### src/rtl/mips_multicycle_ctrl_if.sv
// Control bundle between the multicycle MIPS control FSM (master) and the datapath (slave).
// The opcode and memory handshake flow into the controller; mux selects and strobes flow out.
interface mips_multicycle_ctrl_if #(
    parameter int CNT_W = 32
);
    logic [5:0]       opcode;
    logic             mem_ready;
    logic [1:0]       alu_op;
    logic             alu_src_a;
    logic [1:0]       alu_src_b;
    logic [1:0]       pc_source;
    logic             pc_write;
    logic             pc_write_cond;
    logic             iord;
    logic             mem_read;
    logic             mem_write;
    logic             ir_write;
    logic             reg_dst;
    logic             mem_to_reg;
    logic             reg_write;
    logic             instr_done;
    logic             illegal;
    logic [CNT_W-1:0] instr_count;

    modport master (
        input  opcode, mem_ready,
        output alu_op, alu_src_a, alu_src_b, pc_source, pc_write, pc_write_cond,
               iord, mem_read, mem_write, ir_write, reg_dst, mem_to_reg, reg_write,
               instr_done, illegal, instr_count
    );

    modport slave (
        output opcode, mem_ready,
        input  alu_op, alu_src_a, alu_src_b, pc_source, pc_write, pc_write_cond,
               iord, mem_read, mem_write, ir_write, reg_dst, mem_to_reg, reg_write,
               instr_done, illegal, instr_count
    );
endinterface

### src/rtl/mips_multicycle_ctrl.sv
// Main control FSM of the multicycle MIPS datapath: sequences fetch/decode/execute/memory/writeback,
// stalls on mem_ready, traps on unknown opcodes and counts retired instructions.
module mips_multicycle_ctrl #(
    parameter int CNT_W       = 32,
    parameter bit ENABLE_ADDI = 1'b1
) (
    input  logic                   clk,
    input  logic                   rst,
    mips_multicycle_ctrl_if.master bus
);

    localparam logic [5:0] OP_RTYPE = 6'b000000;
    localparam logic [5:0] OP_LW    = 6'b100011;
    localparam logic [5:0] OP_SW    = 6'b101011;
    localparam logic [5:0] OP_BEQ   = 6'b000100;
    localparam logic [5:0] OP_J     = 6'b000010;
    localparam logic [5:0] OP_ADDI  = 6'b001000;

    typedef enum logic [3:0] {
        FETCH,
        DECODE,
        MEMADR,
        MEMRD,
        MEMWB,
        MEMWR,
        EXEC,
        RWB,
        BRANCH,
        JUMP,
        ADDI_EX,
        ADDI_WB,
        TRAP
    } state_t;

    state_t           state;
    state_t           next_state;
    logic             done;
    logic [CNT_W-1:0] count;

    always_ff @(posedge clk) begin
        if (rst) begin
            state <= FETCH;
            count <= '0;
        end else begin
            state <= next_state;
            if (done) begin
                count <= count + 1'b1;
            end
        end
    end

    // Outputs depend on state only, except the mem_ready-qualified strobes; all gated off during reset.
    always_comb begin
        next_state        = state;
        done              = 1'b0;
        bus.alu_op        = 2'b00;
        bus.alu_src_a     = 1'b0;
        bus.alu_src_b     = 2'b00;
        bus.pc_source     = 2'b00;
        bus.pc_write      = 1'b0;
        bus.pc_write_cond = 1'b0;
        bus.iord          = 1'b0;
        bus.mem_read      = 1'b0;
        bus.mem_write     = 1'b0;
        bus.ir_write      = 1'b0;
        bus.reg_dst       = 1'b0;
        bus.mem_to_reg    = 1'b0;
        bus.reg_write     = 1'b0;
        bus.illegal       = 1'b0;
        if (!rst) begin
            case (state)
                FETCH: begin
                    bus.mem_read  = 1'b1;
                    bus.alu_src_b = 2'b01;
                    bus.ir_write  = bus.mem_ready;
                    bus.pc_write  = bus.mem_ready;
                    if (bus.mem_ready) begin
                        next_state = DECODE;
                    end
                end
                DECODE: begin
                    bus.alu_src_b = 2'b11;
                    case (bus.opcode)
                        OP_RTYPE: next_state = EXEC;
                        OP_LW:    next_state = MEMADR;
                        OP_SW:    next_state = MEMADR;
                        OP_BEQ:   next_state = BRANCH;
                        OP_J:     next_state = JUMP;
                        OP_ADDI:  next_state = ENABLE_ADDI ? ADDI_EX : TRAP;
                        default:  next_state = TRAP;
                    endcase
                end
                MEMADR: begin
                    bus.alu_src_a = 1'b1;
                    bus.alu_src_b = 2'b10;
                    next_state    = (bus.opcode == OP_SW) ? MEMWR : MEMRD;
                end
                MEMRD: begin
                    bus.mem_read = 1'b1;
                    bus.iord     = 1'b1;
                    if (bus.mem_ready) begin
                        next_state = MEMWB;
                    end
                end
                MEMWB: begin
                    bus.reg_write  = 1'b1;
                    bus.mem_to_reg = 1'b1;
                    done           = 1'b1;
                    next_state     = FETCH;
                end
                MEMWR: begin
                    bus.mem_write = 1'b1;
                    bus.iord      = 1'b1;
                    if (bus.mem_ready) begin
                        done       = 1'b1;
                        next_state = FETCH;
                    end
                end
                EXEC: begin
                    bus.alu_src_a = 1'b1;
                    bus.alu_op    = 2'b10;
                    next_state    = RWB;
                end
                RWB: begin
                    bus.reg_write = 1'b1;
                    bus.reg_dst   = 1'b1;
                    done          = 1'b1;
                    next_state    = FETCH;
                end
                BRANCH: begin
                    bus.alu_src_a     = 1'b1;
                    bus.alu_op        = 2'b01;
                    bus.pc_write_cond = 1'b1;
                    bus.pc_source     = 2'b01;
                    done              = 1'b1;
                    next_state        = FETCH;
                end
                JUMP: begin
                    bus.pc_write  = 1'b1;
                    bus.pc_source = 2'b10;
                    done          = 1'b1;
                    next_state    = FETCH;
                end
                ADDI_EX: begin
                    bus.alu_src_a = 1'b1;
                    bus.alu_src_b = 2'b10;
                    next_state    = ADDI_WB;
                end
                ADDI_WB: begin
                    bus.reg_write = 1'b1;
                    done          = 1'b1;
                    next_state    = FETCH;
                end
                TRAP: begin
                    bus.illegal = 1'b1;
                end
                default: begin
                    next_state = FETCH;
                end
            endcase
        end
    end

    assign bus.instr_done  = done;
    assign bus.instr_count = count;

endmodule

### src/flat_wrapper.sv
// flat-port wrapper written by rule: the top's interface ports become plain ports
module mips_multicycle_ctrl_flat 
#(
    parameter int CNT_W       = 32,
    parameter bit ENABLE_ADDI = 1'b1
)
  (clk, rst, bus_opcode, bus_mem_ready, bus_alu_op, bus_alu_src_a, bus_alu_src_b, bus_pc_source, bus_pc_write, bus_pc_write_cond, bus_iord, bus_mem_read, bus_mem_write, bus_ir_write, bus_reg_dst, bus_mem_to_reg, bus_reg_write, bus_instr_done, bus_illegal, bus_instr_count);
  mips_multicycle_ctrl_if #(.CNT_W(CNT_W)) bus_i ();
  input  logic clk;
  input  logic rst;
  input wire logic [$bits(bus_i.opcode)-1:0] bus_opcode;
  input wire logic [$bits(bus_i.mem_ready)-1:0] bus_mem_ready;
  output wire logic [$bits(bus_i.alu_op)-1:0] bus_alu_op;
  output wire logic [$bits(bus_i.alu_src_a)-1:0] bus_alu_src_a;
  output wire logic [$bits(bus_i.alu_src_b)-1:0] bus_alu_src_b;
  output wire logic [$bits(bus_i.pc_source)-1:0] bus_pc_source;
  output wire logic [$bits(bus_i.pc_write)-1:0] bus_pc_write;
  output wire logic [$bits(bus_i.pc_write_cond)-1:0] bus_pc_write_cond;
  output wire logic [$bits(bus_i.iord)-1:0] bus_iord;
  output wire logic [$bits(bus_i.mem_read)-1:0] bus_mem_read;
  output wire logic [$bits(bus_i.mem_write)-1:0] bus_mem_write;
  output wire logic [$bits(bus_i.ir_write)-1:0] bus_ir_write;
  output wire logic [$bits(bus_i.reg_dst)-1:0] bus_reg_dst;
  output wire logic [$bits(bus_i.mem_to_reg)-1:0] bus_mem_to_reg;
  output wire logic [$bits(bus_i.reg_write)-1:0] bus_reg_write;
  output wire logic [$bits(bus_i.instr_done)-1:0] bus_instr_done;
  output wire logic [$bits(bus_i.illegal)-1:0] bus_illegal;
  output wire logic [$bits(bus_i.instr_count)-1:0] bus_instr_count;
  assign bus_i.opcode = bus_opcode;
  assign bus_i.mem_ready = bus_mem_ready;
  assign bus_alu_op = bus_i.alu_op;
  assign bus_alu_src_a = bus_i.alu_src_a;
  assign bus_alu_src_b = bus_i.alu_src_b;
  assign bus_pc_source = bus_i.pc_source;
  assign bus_pc_write = bus_i.pc_write;
  assign bus_pc_write_cond = bus_i.pc_write_cond;
  assign bus_iord = bus_i.iord;
  assign bus_mem_read = bus_i.mem_read;
  assign bus_mem_write = bus_i.mem_write;
  assign bus_ir_write = bus_i.ir_write;
  assign bus_reg_dst = bus_i.reg_dst;
  assign bus_mem_to_reg = bus_i.mem_to_reg;
  assign bus_reg_write = bus_i.reg_write;
  assign bus_instr_done = bus_i.instr_done;
  assign bus_illegal = bus_i.illegal;
  assign bus_instr_count = bus_i.instr_count;
  mips_multicycle_ctrl #(.CNT_W(CNT_W), .ENABLE_ADDI(ENABLE_ADDI)) u_core (.clk(clk), .rst(rst), .bus(bus_i));
endmodule
### config.mk
export PLATFORM = ihp-sg13g2
export DESIGN_NAME = mips_multicycle_ctrl_flat
export DESIGN_NICKNAME = d
export VERILOG_FILES = /design/src/rtl/mips_multicycle_ctrl_if.sv /design/src/rtl/mips_multicycle_ctrl.sv /design/src/flat_wrapper.sv
export SDC_FILE = /design/constraint.sdc
export NUM_CORES = 1
export LEC_CHECK = 0
export ABC_AREA = 1
export CAP_MARGIN = 20
export CORE_MARGIN = 24
export CORE_UTILIZATION = 45
export DETAILED_ROUTE_END_ITERATION = 10
export DONT_BUFFER_PORTS = 1
export GPL_TIMING_DRIVEN = 0
export PLACE_DENSITY_LB_ADDON = 0.2
export SYNTH_ARGS = -nofsm -noshare
export SYNTH_HDL_FRONTEND = slang
export SYNTH_SLANG_ARGS = --single-unit
### constraint.sdc
create_clock -name clk -period 1.7 [get_ports clk]
set_input_delay 0.17 -clock clk [delete_from_list [all_inputs] [get_ports clk]]
set_output_delay 0.17 -clock clk [all_outputs]
set_load 0.1 [all_outputs]
### ihp-sg13g2_excerpts/config.mk
# Excerpt of ihp-sg13g2/config.mk
# The design's config.mk overrides what is set with ?=.
export DONT_USE_CELLS += \
sg13g2_lgcp_1 \
sg13g2_sighold \
sg13g2_slgcp_1 \
sg13g2_dfrbp_2
export CORE_MARGIN ?= 17.5
export PLACE_DENSITY ?= 0.65
export MIN_ROUTING_LAYER    ?= Metal2
export MAX_ROUTING_LAYER    ?= Metal5
### ihp-sg13g2_excerpts/tech.lef
# Excerpt of ihp-sg13g2/lef/sg13g2_tech.lef
LAYER Metal2
  TYPE ROUTING ;
  DIRECTION VERTICAL ;
  PITCH 0.48 ;
  WIDTH 0.20 ;
END Metal2
LAYER Metal3
  TYPE ROUTING ;
  DIRECTION HORIZONTAL ;
  PITCH 0.42 ;
  WIDTH 0.20 ;
END Metal3
LAYER Metal4
  TYPE ROUTING ;
  DIRECTION VERTICAL ;
  PITCH 0.48 ;
  WIDTH 0.20 ;
END Metal4
LAYER Metal5
  TYPE ROUTING ;
  DIRECTION HORIZONTAL ;
  PITCH 0.42 ;
  WIDTH 0.20 ;
END Metal5
# Excerpt of ihp-sg13g2/lef/sg13g2_stdcell.lef
SITE CoreSite
  CLASS CORE ;
  SIZE 0.48 BY 3.78 ;
END CoreSite
### ihp-sg13g2_excerpts/setRC.tcl
# Excerpt of ihp-sg13g2/setRC.tcl
# kohm/um and pF/um, for estimates until the routed wires are extracted.
set_layer_rc -layer Metal2 -resistance 2.53519E-03 -capacitance 1.69121E-04
set_layer_rc -layer Metal3 -resistance 1.54329E-03 -capacitance 1.82832E-04
set_layer_rc -layer Metal4 -resistance 6.31424E-04 -capacitance 1.66454E-04
set_layer_rc -layer Metal5 -resistance 6.84051E-04 -capacitance 8.57431E-05
set_wire_rc -signal -resistance 2.07259E-03 -capacitance 1.73072E-04
set_wire_rc -clock -resistance 2.48603E-03 -capacitance 1.44812E-04
### ihp-sg13g2_excerpts/cells.lib
/* Excerpt of the cell library that the flow read, with its values unchanged. Cells: for some kinds
   of gate, the type with the most total area after synthesis (run 1). Some cells of the worst setup
   path after synthesis (run 1) are included. Delay tables are given for some arcs of that path.
   Everything else is left out. */
/* ihp-sg13g2/lib/sg13g2_stdcell_typ_1p20V_25C.lib */
library (sg13g2_stdcell_typ_1p20V_25C) {
  delay_model : table_lookup;
  capacitive_load_unit (1,pf);
  leakage_power_unit : "1pW";
  time_unit : "1ns";
  voltage_unit : "1V";
  nom_temperature : 25;
  nom_voltage : 1.2;
  operating_conditions (sg13g2_stdcell_typ_1p20V_25C) {
    process : 1;
    temperature : 25;
    voltage : 1.2;
  }
  lu_table_template (TIMING_DELAY_7x7ds1) {
    variable_1 : input_net_transition;
    variable_2 : total_output_net_capacitance;
  }
  cell (sg13g2_dfrbpq_1) {
    area : 48.9888;
    cell_leakage_power : 510.516;
    pin (Q) {
      direction : "output";
      function : "IQ";
      max_capacitance : 0.3;
      timing () {
        related_pin : "CLK";
        timing_sense : non_unate;
        timing_type : rising_edge;
        cell_fall (TIMING_DELAY_7x7ds1) {
          index_1 ("0.0186, 0.0966, 0.174, 0.3294, 0.6408, 1.263, 2.5074");
          index_2 ("0.001, 0.0234, 0.039, 0.0648, 0.108, 0.18, 0.3");
          values ( \
            "0.154285, 0.209118, 0.243731, 0.300859, 0.396453, 0.555453, 0.820278", \
            "0.191894, 0.246853, 0.281603, 0.338701, 0.434144, 0.593605, 0.857955", \
            "0.217177, 0.272107, 0.306819, 0.363899, 0.459339, 0.618299, 0.883161", \
            "0.253708, 0.308658, 0.343414, 0.400468, 0.495945, 0.654813, 0.919667", \
            "0.304544, 0.359502, 0.394272, 0.451322, 0.546755, 0.705678, 0.97054", \
            "0.373717, 0.428682, 0.463415, 0.520528, 0.615938, 0.774976, 1.03977", \
            "0.460282, 0.51517, 0.549932, 0.607023, 0.702482, 0.861511, 1.12629" \
          );
        }
      }
    }
    pin (CLK) {
      direction : "input";
      capacitance : 0.00276968;
    }
    pin (D) {
      direction : "input";
      capacitance : 0.00141962;
    }
    pin (RESET_B) {
      direction : "input";
      capacitance : 0.00508666;
    }
    ff (IQ,IQN) {
      clear : "RESET_B'";
      clocked_on : "CLK";
      next_state : "D";
    }
  }
  cell (sg13g2_inv_1) {
    area : 5.4432;
    cell_leakage_power : 63.0032;
    pin (Y) {
      direction : "output";
      function : "!(A)";
      max_capacitance : 0.3;
      timing () {
        related_pin : "A";
        timing_sense : negative_unate;
        timing_type : combinational;
        cell_fall (TIMING_DELAY_7x7ds1) {
          index_1 ("0.0186, 0.0966, 0.174, 0.3294, 0.6408, 1.263, 2.5074");
          index_2 ("0.001, 0.0234, 0.039, 0.0648, 0.108, 0.18, 0.3");
          values ( \
            "0.0198838, 0.0721482, 0.106608, 0.163526, 0.258838, 0.417664, 0.68239", \
            "0.0396842, 0.11785, 0.155482, 0.21366, 0.309006, 0.467732, 0.732414", \
            "0.0504068, 0.151895, 0.196172, 0.259858, 0.357974, 0.517016, 0.781368", \
            "0.0639681, 0.20284, 0.259958, 0.33725, 0.447722, 0.613551, 0.87889", \
            "0.0825663, 0.278092, 0.355484, 0.457674, 0.59548, 0.788178, 1.07181", \
            "0.10692, 0.382434, 0.493138, 0.633677, 0.820791, 1.06594, 1.40599", \
            "0.138582, 0.518518, 0.678865, 0.883179, 1.1421, 1.4823, 1.92415" \
          );
        }
      }
    }
    pin (A) {
      direction : "input";
      capacitance : 0.00286745;
    }
  }
  cell (sg13g2_nand2_1) {
    area : 7.2576;
    cell_leakage_power : 81.2456;
    pin (Y) {
      direction : "output";
      function : "!(A*B)";
      max_capacitance : 0.3;
    }
    pin (A) {
      direction : "input";
      capacitance : 0.00288593;
    }
    pin (B) {
      direction : "input";
      capacitance : 0.00297812;
    }
  }
  cell (sg13g2_nand3_1) {
    area : 9.072;
    pin (Y) {
      direction : "output";
      function : "!(A*B*C)";
      max_capacitance : 0.3;
      timing () {
        related_pin : "A";
        timing_sense : negative_unate;
        timing_type : combinational;
        cell_fall (TIMING_DELAY_7x7ds1) {
          index_1 ("0.0186, 0.0966, 0.174, 0.3294, 0.6408, 1.263, 2.5074");
          index_2 ("0.001, 0.0234, 0.039, 0.0648, 0.108, 0.18, 0.3");
          values ( \
            "0.0439296, 0.180243, 0.273306, 0.426913, 0.684112, 1.11264, 1.82685", \
            "0.0694206, 0.217081, 0.310674, 0.464647, 0.722055, 1.15111, 1.86538", \
            "0.0856332, 0.252329, 0.347774, 0.502035, 0.759518, 1.18809, 1.90242", \
            "0.108146, 0.311207, 0.416124, 0.575859, 0.834069, 1.2623, 1.97746", \
            "0.140848, 0.401689, 0.527262, 0.708536, 0.98259, 1.41476, 2.12781", \
            "0.187646, 0.531913, 0.692326, 0.915855, 1.23504, 1.70455, 2.43509", \
            "0.254861, 0.712685, 0.926169, 1.21319, 1.61689, 2.17871, 2.99382" \
          );
        }
      }
    }
    pin (A) {
      direction : "input";
      capacitance : 0.00287977;
    }
    pin (B) {
      direction : "input";
      capacitance : 0.00300949;
    }
    pin (C) {
      direction : "input";
      capacitance : 0.00297917;
    }
  }
  cell (sg13g2_nor2_1) {
    area : 7.2576;
    cell_leakage_power : 82.9235;
    pin (Y) {
      direction : "output";
      function : "!(A+B)";
      max_capacitance : 0.3;
    }
    pin (A) {
      direction : "input";
      capacitance : 0.00304068;
    }
    pin (B) {
      direction : "input";
      capacitance : 0.00291906;
    }
  }
}
Cells and area after synthesis (run 1), for the excerpt's cell types
{ "synth_cells_by_type": {"columns": ["cell_type", "count", "area_um2"], "rows": [
  ["dfrbpq_1", 36, 1763.6],
  ["nor2_1", 53, 384.7],
  ["inv_1", 41, 223.2],
  ["nand2_1", 25, 181.4],
  ["nand3_1", 10, 90.7],
  ["other types (22)", 107, 1057.7],
  ["all cells", 272, 3701.3]
]} }

Cell delays on the worst setup path before layout (run 1)
OpenSTA, ideal clock, no wires.
{ "synth_path_start": {"kind": "register -> output", "launch_clock_arrival_ns": 0.0000} }
{ "synth_path_arcs": {"columns": ["cell_type", "pins", "edge_in_out", "in_slew_ns", "fanout", "output_load_pF", "cell_delay_ns"], "rows": [
  ["dfrbpq_1", "CLK -> Q", "rise -> fall", 0.0000, 5, 0.0229, 0.1990],
  ["nor2_1", "A -> Y", "fall -> rise", 0.0774, 4, 0.0123, 0.1284],
  ["inv_1", "A -> Y", "rise -> fall", 0.1236, 3, 0.0090, 0.0741],
  ["nor3_1", "C -> Y", "fall -> rise", 0.0527, 2, 0.1029, 0.9649],
  ["nand3_1", "A -> Y", "rise -> fall", 1.2815, 2, 0.0057, 0.2616],
  ["nand2b_1", "B -> Y", "fall -> rise", 0.2305, 1, 0.1000, 0.4208]
]} }
{ "synth_path_end": {"arrival_ns": 2.0488, "t_required_ns": 1.5300, "slack_ns": -0.5188} }

==> impl_metrics.yaml, run 1 <==
synthesis:
  avgSynthCellArea_sq_um: 13.6
  synth_area_leaders: "dfrbpq_1, nor2_1, nor3_1, inv_1, nand2_1"
  synth_seq_area_share_pct: 47.6
  yosysTopAreaCell: "dfrbpq_1"
  ys_types: 27
  ys_warn_count: 1
  syn_area_sq_um: 3700
  yosys.area.top_type_share_pct: 47.6
  ys_ff_latch: 36
  synthCells: 272
timing:
  tightest_slew_ns: 0.691
  maxSlewViolCount: 0
  postLayoutSetupSlackWorst_ns: -0.203
  post-route-period-util_pct: 112
  finalSetupTns_ns: -1.78
  drv_fanout: 0
  skew_ns: 0.00395
  fmax_mhz: 525
  relSlewSlack_pct: 72.4
  hold_viol: 0
  min_period_ns: 1.90
  setup_viol: 12
  rsz0062_at_grt: "true"
die:
  start_util_pct: 47.2
  die_h_microns: 139
  rows: 23
  ios: 59
  nWellTaps: 0
  design.core.area_sq_um: 7850
  die_width_microns: 139
  fp.dieArea_sq_um: 19200
setup_path:
  worstSetupPathType: "flop to flop"
  cp_slowest_cell: "dfrbpq_2"
  path_cells: "nand2_2 -> nor3_2 -> nand2_2 -> nor3_2 -> nand4_1 -> buf_2 -> nor3_2 -> nand4_1 -> buf_2 -> nor3_2 -> buf_2 -> and2_1 -> nor2_2 -> nor2_2"
  critPathCaptureType: "flop"
  rrSetupSlack_ns: -0.20
  r2r_cells: 14
  critical_path.max_fanout: 5
  r2r-end: "u_core.bus.instr_count[28]"
  timing.rr.start: "u_core.bus.instr_count[0]"
  cpMostUsedCell: "nor3_2"
  cp_data_arrival_time_ns: 2.01
  start_kind: "flop"
  cpPeakStageDelay_ns: 0.35
  cp.required_ns: 1.80
finish:
  final_layout_size_suffix_gt1_share_pct: 28.5
  syn2layout_area_growth_pct: 30.6
  antenna_cells: 0
  fillers: 442
  fin_util_pct: 61.6
  fin_nets: 376
global_route:
  grt_util_metal3_pct: 8.21
  busiest_layer: "Metal2"
  metal2_usage_pct: 15.9
  grt_pass1_wl_microns: 12500
  track_usage_pct: 5.80
  grt_pass1_vias: 1959
  grt_use_metal4_pct: 0
  grt_max_degree: 9
  gr-total-overflow: 0
  antenna_found_initial: 0
clocking:
  htreeDepth: 3
  cts.clk_slew.worst_paths_ns: 0.04
  cts_buffer_depth: 2
  cts_tree: "built"
  cts_root_buf: "buf_4"
  cts.sinks: 36
  ctsHoldBuffers: 0
  clk-insertion-delay-late_ns: 0.22
  numCtsBuffers: 9
outcome:
  violations: "setup timing"
  outcome: "finished, violations left"
power_and_ir_drop:
  vdd_drop_max_uv: 7560
  p_leak_nw: 205
  power.density_nw_per_um2: 545
  power.total_mw: 2.64
drt:
  vias: 1922
  drtAntennaViolNets: 0
  routed_wl_microns: 8030
  via_per_inst: 5.17
  drt_iter0_drc: 142
  wl_per_cell_microns: 21.6
  firstDrtPassIters: 4
  drc: 0
run:
  maxCapViolCount: 0
worst_hold_path:
  hp-start: "rst"
  min_path_type: "primary input to flop"
  worstHoldPathCells: 3
  holdPathEnd: "u_core.bus.instr_count[7]"
place:
  dp_hpwl_microns: 5850
  routabilityCongestion: 0.497
  io_buffer_count: 0
sequential cells by signal (all words and copies together) (netlist names):
signal	cells
u_core.bus.instr_count	32
u_core.state	4
per-layer routing:
| layer | wire [microns] | share of wire, % | vias up |
|---|---|---|---|
| Metal5 | 0 | 0 | - |
| Metal3 | 3070 | 38 | 24 |
| Metal4 | 135 | 1.7 | 0 |
| Metal1 | - | - | 1074 |
| Metal2 | 4820 | 60 | 824 |
synthesized netlist by cell type:
master	number
a22oi_1	2
nor2_1	53
a21o_1	2
and2_1	7
nor2_2	6
nor3_2	3
tiehi	1
nor2b_1	4
nand2b_2	1
nand3_1	10
nor3_1	37
o21ai_1	2
nor4_1	3
inv_1	41
nand2_1	25
dfrbpq_1	36
nand3b_1	1
a21oi_1	11
inv_2	3
nand2_2	2
a221oi_1	3
nand4_1	7
nand2b_1	3
buf_1	6
xnor2_1	1
a21oi_2	1
nor2b_2	1
worst max-delay path by stage:
stage                              start                         end  slack (ns)  cells past startpoint
2_1_floorplan            u_core.state[0]  u_core.bus.instr_count[17]       -0.08                     13
3_3_place_gp   u_core.bus.instr_count[1]  u_core.bus.instr_count[28]       -0.32                     11
3_5_place_dp   u_core.bus.instr_count[1]  u_core.bus.instr_count[28]       -0.36                     11
4_1_cts                  u_core.state[2]  u_core.bus.instr_count[17]       -0.19                     12
5_1_grt                  u_core.state[0]  u_core.bus.instr_count[17]       -0.38                     13
6_report       u_core.bus.instr_count[0]  u_core.bus.instr_count[28]       -0.20                     14
power by group:
group	switching [mW]	internal (mW)
registers	0.0976	1.23
logic	0.643	0.245
clock network	0.200	0.221
logic make-up (layout without fill, tap and decap cells):
| group | count (synthesis) | after routing | synth area share [%] |
|---|---|---|---|
| AND/OR/NAND/NOR | 163 | 163 | 37.9 |
| buffers and inverters | 50 | 115 | 7.79 |
| flip-flops | 36 | 36 | 47.6 |
| AO/OA/AOI/OAI | 21 | 21 | 6.03 |
| other | 1 | 36 | 0.196 |
| XOR/XNOR | 1 | 1 | 0.392 |
per-stage QoR:
step,std cells,hold slack [ns],area (sq um),worst slack (ns)
3_3_place_gp,307,0.343,4030,-0.324
6_report,372,0.152,4840,-0.203
5_1_grt,372,0.145,4840,-0.376
3_5_place_dp,311,0.350,4060,-0.360
4_1_cts,369,0.142,4620,-0.193
2_1_floorplan,307,0.324,4030,-0.0772
final cells by class:
cell class              instances  area (sq um)  share of cell area, %
repair buffers                 49           386                   7.99
flip-flops and latches         36          1790                   37.1
tie cells                      36           261                   5.40
clock inverters                 4          21.8                  0.450
multi-input cells             185          1870                   38.7
clock buffers                  12           152                   3.15
inverters                      44           272                   5.63
plain buffers                   6          76.2                   1.58
critical path: cells and delay by family, from the launching register on:
family                 cells  cell delay [ns]
buffers and inverters      3             0.39
flip-flops                 1             0.35
AND/OR/NAND/NOR           11             1.04
placed cells by master (no fill, tap or decap):
master	instances
buf_2	8
nand4_1	7
a21oi_1	8
and2_2	1
nand3b_1	1
nor2_2	23
buf_1	47
nor2b_1	3
buf_4	9
inv_4	1
nand2b_1	2
nand2b_2	2
o21ai_1	2
dfrbpq_2	16
inv_8	1
a221oi_1	3
nand2_1	17
nor3_2	17
and2_1	6
buf_8	3
a22oi_1	2
nand2_2	10
xnor2_1	1
nand3_1	10
nor3_1	23
inv_1	38
nor2_1	36
inv_2	8
a21o_1	2
a21oi_2	4
nor2b_2	2
tiehi	36
dfrbpq_1	20
nor4_1	2
nor4_2	1
what timing repair did:
item,4_1_cts,5_1_grt
setup endpoints to repair,19,30
pin swaps,19,23
gates resized for setup,23,37
setup buffers,44,11
Power figures use the tool's default switching activity.
==> run 2: changes to the inputs <==
Settings changed: CORE_MARGIN 24 to unset.
Clock period 1.7 ns to 2 ns, I/O delays scaled along.
==> run 2 against run 1 <==
  * The flow still finishes with violations (setup timing)
  * Wire length is 8.0% lower
  * Clock skew is 0.0025 ns higher
  * Flip-flop and latch count stayed put
  * First-iteration DRC count is 37% lower
  * Core utilization is 4.3 points lower
  * Critical path depth is 4 lower
  * Highest routed layer unchanged
==> impl_metrics.yaml, run 2 (synthesized netlist as in run 1, its figures left out) <==
outcome:
  outcome: "finished, violations left"
  violations: "setup timing"
clocking:
  cts_root_buf: "buf_4"
  htreeDepth: 3
  numCtsBuffers: 9
  cts_tree: "built"
  cts_buffer_depth: 2
  cts.sinks: 36
  cts.clk_slew.worst_paths_ns: 0.04
  clk-insertion-delay-late_ns: 0.22
die:
  rows: 23
  design.core.area_sq_um: 7850
  die_h_microns: 126
  fp.dieArea_sq_um: 15800
  die_width_microns: 126
  ios: 59
  start_util_pct: 47.2
  nWellTaps: 0
finish:
  fin_util_pct: 57.3
  final_common_cell: "nor2_1"
  fin_nets: 360
  final_layout_size_suffix_gt1_share_pct: 19.3
  design_area_sq_um: 4490
  finalNonFillerCells: 353
  mostFrequentLayoutCells: "nor2_1, inv_1, buf_1"
  largest_register_ffs: 32
  antenna_cells: 0
  syn2layout_area_growth_pct: 21.4
  fillers: 471
setup_path:
  critical_path.max_fanout: 5
  cp.required_ns: 1.80
  worstSetupPathType: "flop to output port"
  critPathCaptureType: "output port"
  timing.rr.start: "u_core.state[0]"
  r2r_cells: 12
  r2r-end: "u_core.bus.instr_count[16]"
  cp_data_arrival_time_ns: 1.82
  start_kind: "flop"
  rrSetupSlack_ns: 0.06
worst_hold_path:
  holdPathEnd: "u_core.bus.instr_count[30]"
  hp-start: "rst"
  min_path_type: "primary input to flop"
  worstHoldPathCells: 3
timing:
  postLayoutSetupSlackWorst_ns: -0.0199
  rsz0062_at_grt: "true"
  min_period_ns: 2.02
  hold_viol: 0
  fmax_mhz: 495
  setup_viol: 3
  relSlewSlack_pct: 66.3
  post-route-period-util_pct: 101
  fin_hold_ws_ns: 0.188
  drv_fanout: 0
  skew_ns: 0.00644
  maxSlewViolCount: 0
  tightest_slew_ns: 0.846
drt:
  via_per_inst: 5.26
  firstDrtPassIters: 4
  drtAntennaViolNets: 0
  drt_iter0_drc: 90
  routed_wl_microns: 7390
  wl_per_cell_microns: 20.9
  vias: 1857
  drc: 0
power_and_ir_drop:
  vdd_drop_max_uv: 2700
  pwr-share-comb_pct: 31.4
  p_seq_share_pct: 52.8
  clkPwrFrac_pct: 15.8
  swShare_pct: 35.4
  p_int_mw: 1.38
  p_leak_nw: 219
  switchingPower_mw: 0.757
  power.density_nw_per_um2: 476
  power.total_mw: 2.14
global_route:
  grt_pass1_wl_microns: 11500
  track_usage_pct: 6.59
  grt_max_degree: 9
  antenna_found_initial: 0
  grt_pass1_vias: 1810
  gr-total-overflow: 0
place:
  io_buffer_count: 0
  dp_hpwl_microns: 5500
  placed_area_sq_um: 4000
  dp.cells: 311
  routabilityCongestion: 0.476
run:
  maxCapViolCount: 0
-- run 2: cell count changes in the layout (fill, tap and decap cells not counted), sizes merged --
cell / delta
buf: -19
-- run 2: worst max-delay path by stage --
| stage | startpoint | to | slack (ns) | cells past startpoint |
|---|---|---|---|---|
| 2_1_floorplan | u_core.bus.instr_count[0] | u_core.bus.instr_count[28] | 0.06 | 11 |
| 3_3_place_gp | u_core.bus.instr_count[0] | u_core.bus.instr_count[28] | -0.25 | 11 |
| 3_5_place_dp | u_core.bus.instr_count[0] | u_core.bus.instr_count[28] | -0.24 | 11 |
| 4_1_cts | u_core.bus.instr_count[11] | u_core.bus.instr_count[28] | -0.01 | 10 |
| 5_1_grt | u_core.state[2] | bus_reg_dst | -0.13 | 10 |
| 6_report | u_core.state[2] | bus_alu_op[1] | -0.02 | 10 |
-- run 2: per-stage QoR --
step | setup slack [ns] | setup TNS [ns]
after floorplan | 0.0638 | 0
after global placement | -0.247 | -1.14
after detailed placement | -0.239 | -1.13
after CTS | -0.0118 | -0.0118
after global routing | -0.131 | -0.775
final | -0.0199 | -0.0546
-- run 2: worst max-delay path, stage by stage (launching register included) --
cell and delay [ns]:
dfrbpq_2 0.22, inv_2 0.05, nor2_2 0.09, buf_1 0.09, buf_1 0.08, buf_1 0.07
buf_1 0.07, buf_1 0.06, buf_1 0.08, nand2_1 0.12, nor2_1 0.67
-- run 2: cell type report --
cell class	instances	area (sq um)	share of cell area [%]
buffer	6	43.5	0.969
multi-input combinational	185	1750	38.9
sequential	36	1790	39.9
clock buffer	9	131	2.91
inverter	44	254	5.65
timing repair buffer	33	243	5.41
clock inverter	4	21.8	0.484
tie	36	261	5.81
-- run 2: power by group through the flow --
stage / clock, mW / sequential [mW] / combinational, mW
floorplan: 0 / 1.12 / 0.509
detailed placement: 0 / 1.13 / 0.575
CTS: 0.350 / 1.13 / 0.584
global placement: 0 / 1.13 / 0.568
finish: 0.338 / 1.13 / 0.672
global route: 0.387 / 1.13 / 0.726
-- run 2: what timing repair did --
item                                    CTS  global route
pin swaps                                 9            13
setup buffers                             8            21
endpoints found under the setup margin   12            13
resized for setup                        22            17
hold buffers                              0             0
-- run 2: metal layers --
layer   wire length (microns)  track usage [%]  share of wire [%]
Metal2                   4360             17.6                 59
Metal5                      0                0                  0
Metal4                    154                0                2.1
Metal3                   2870             9.79                 39
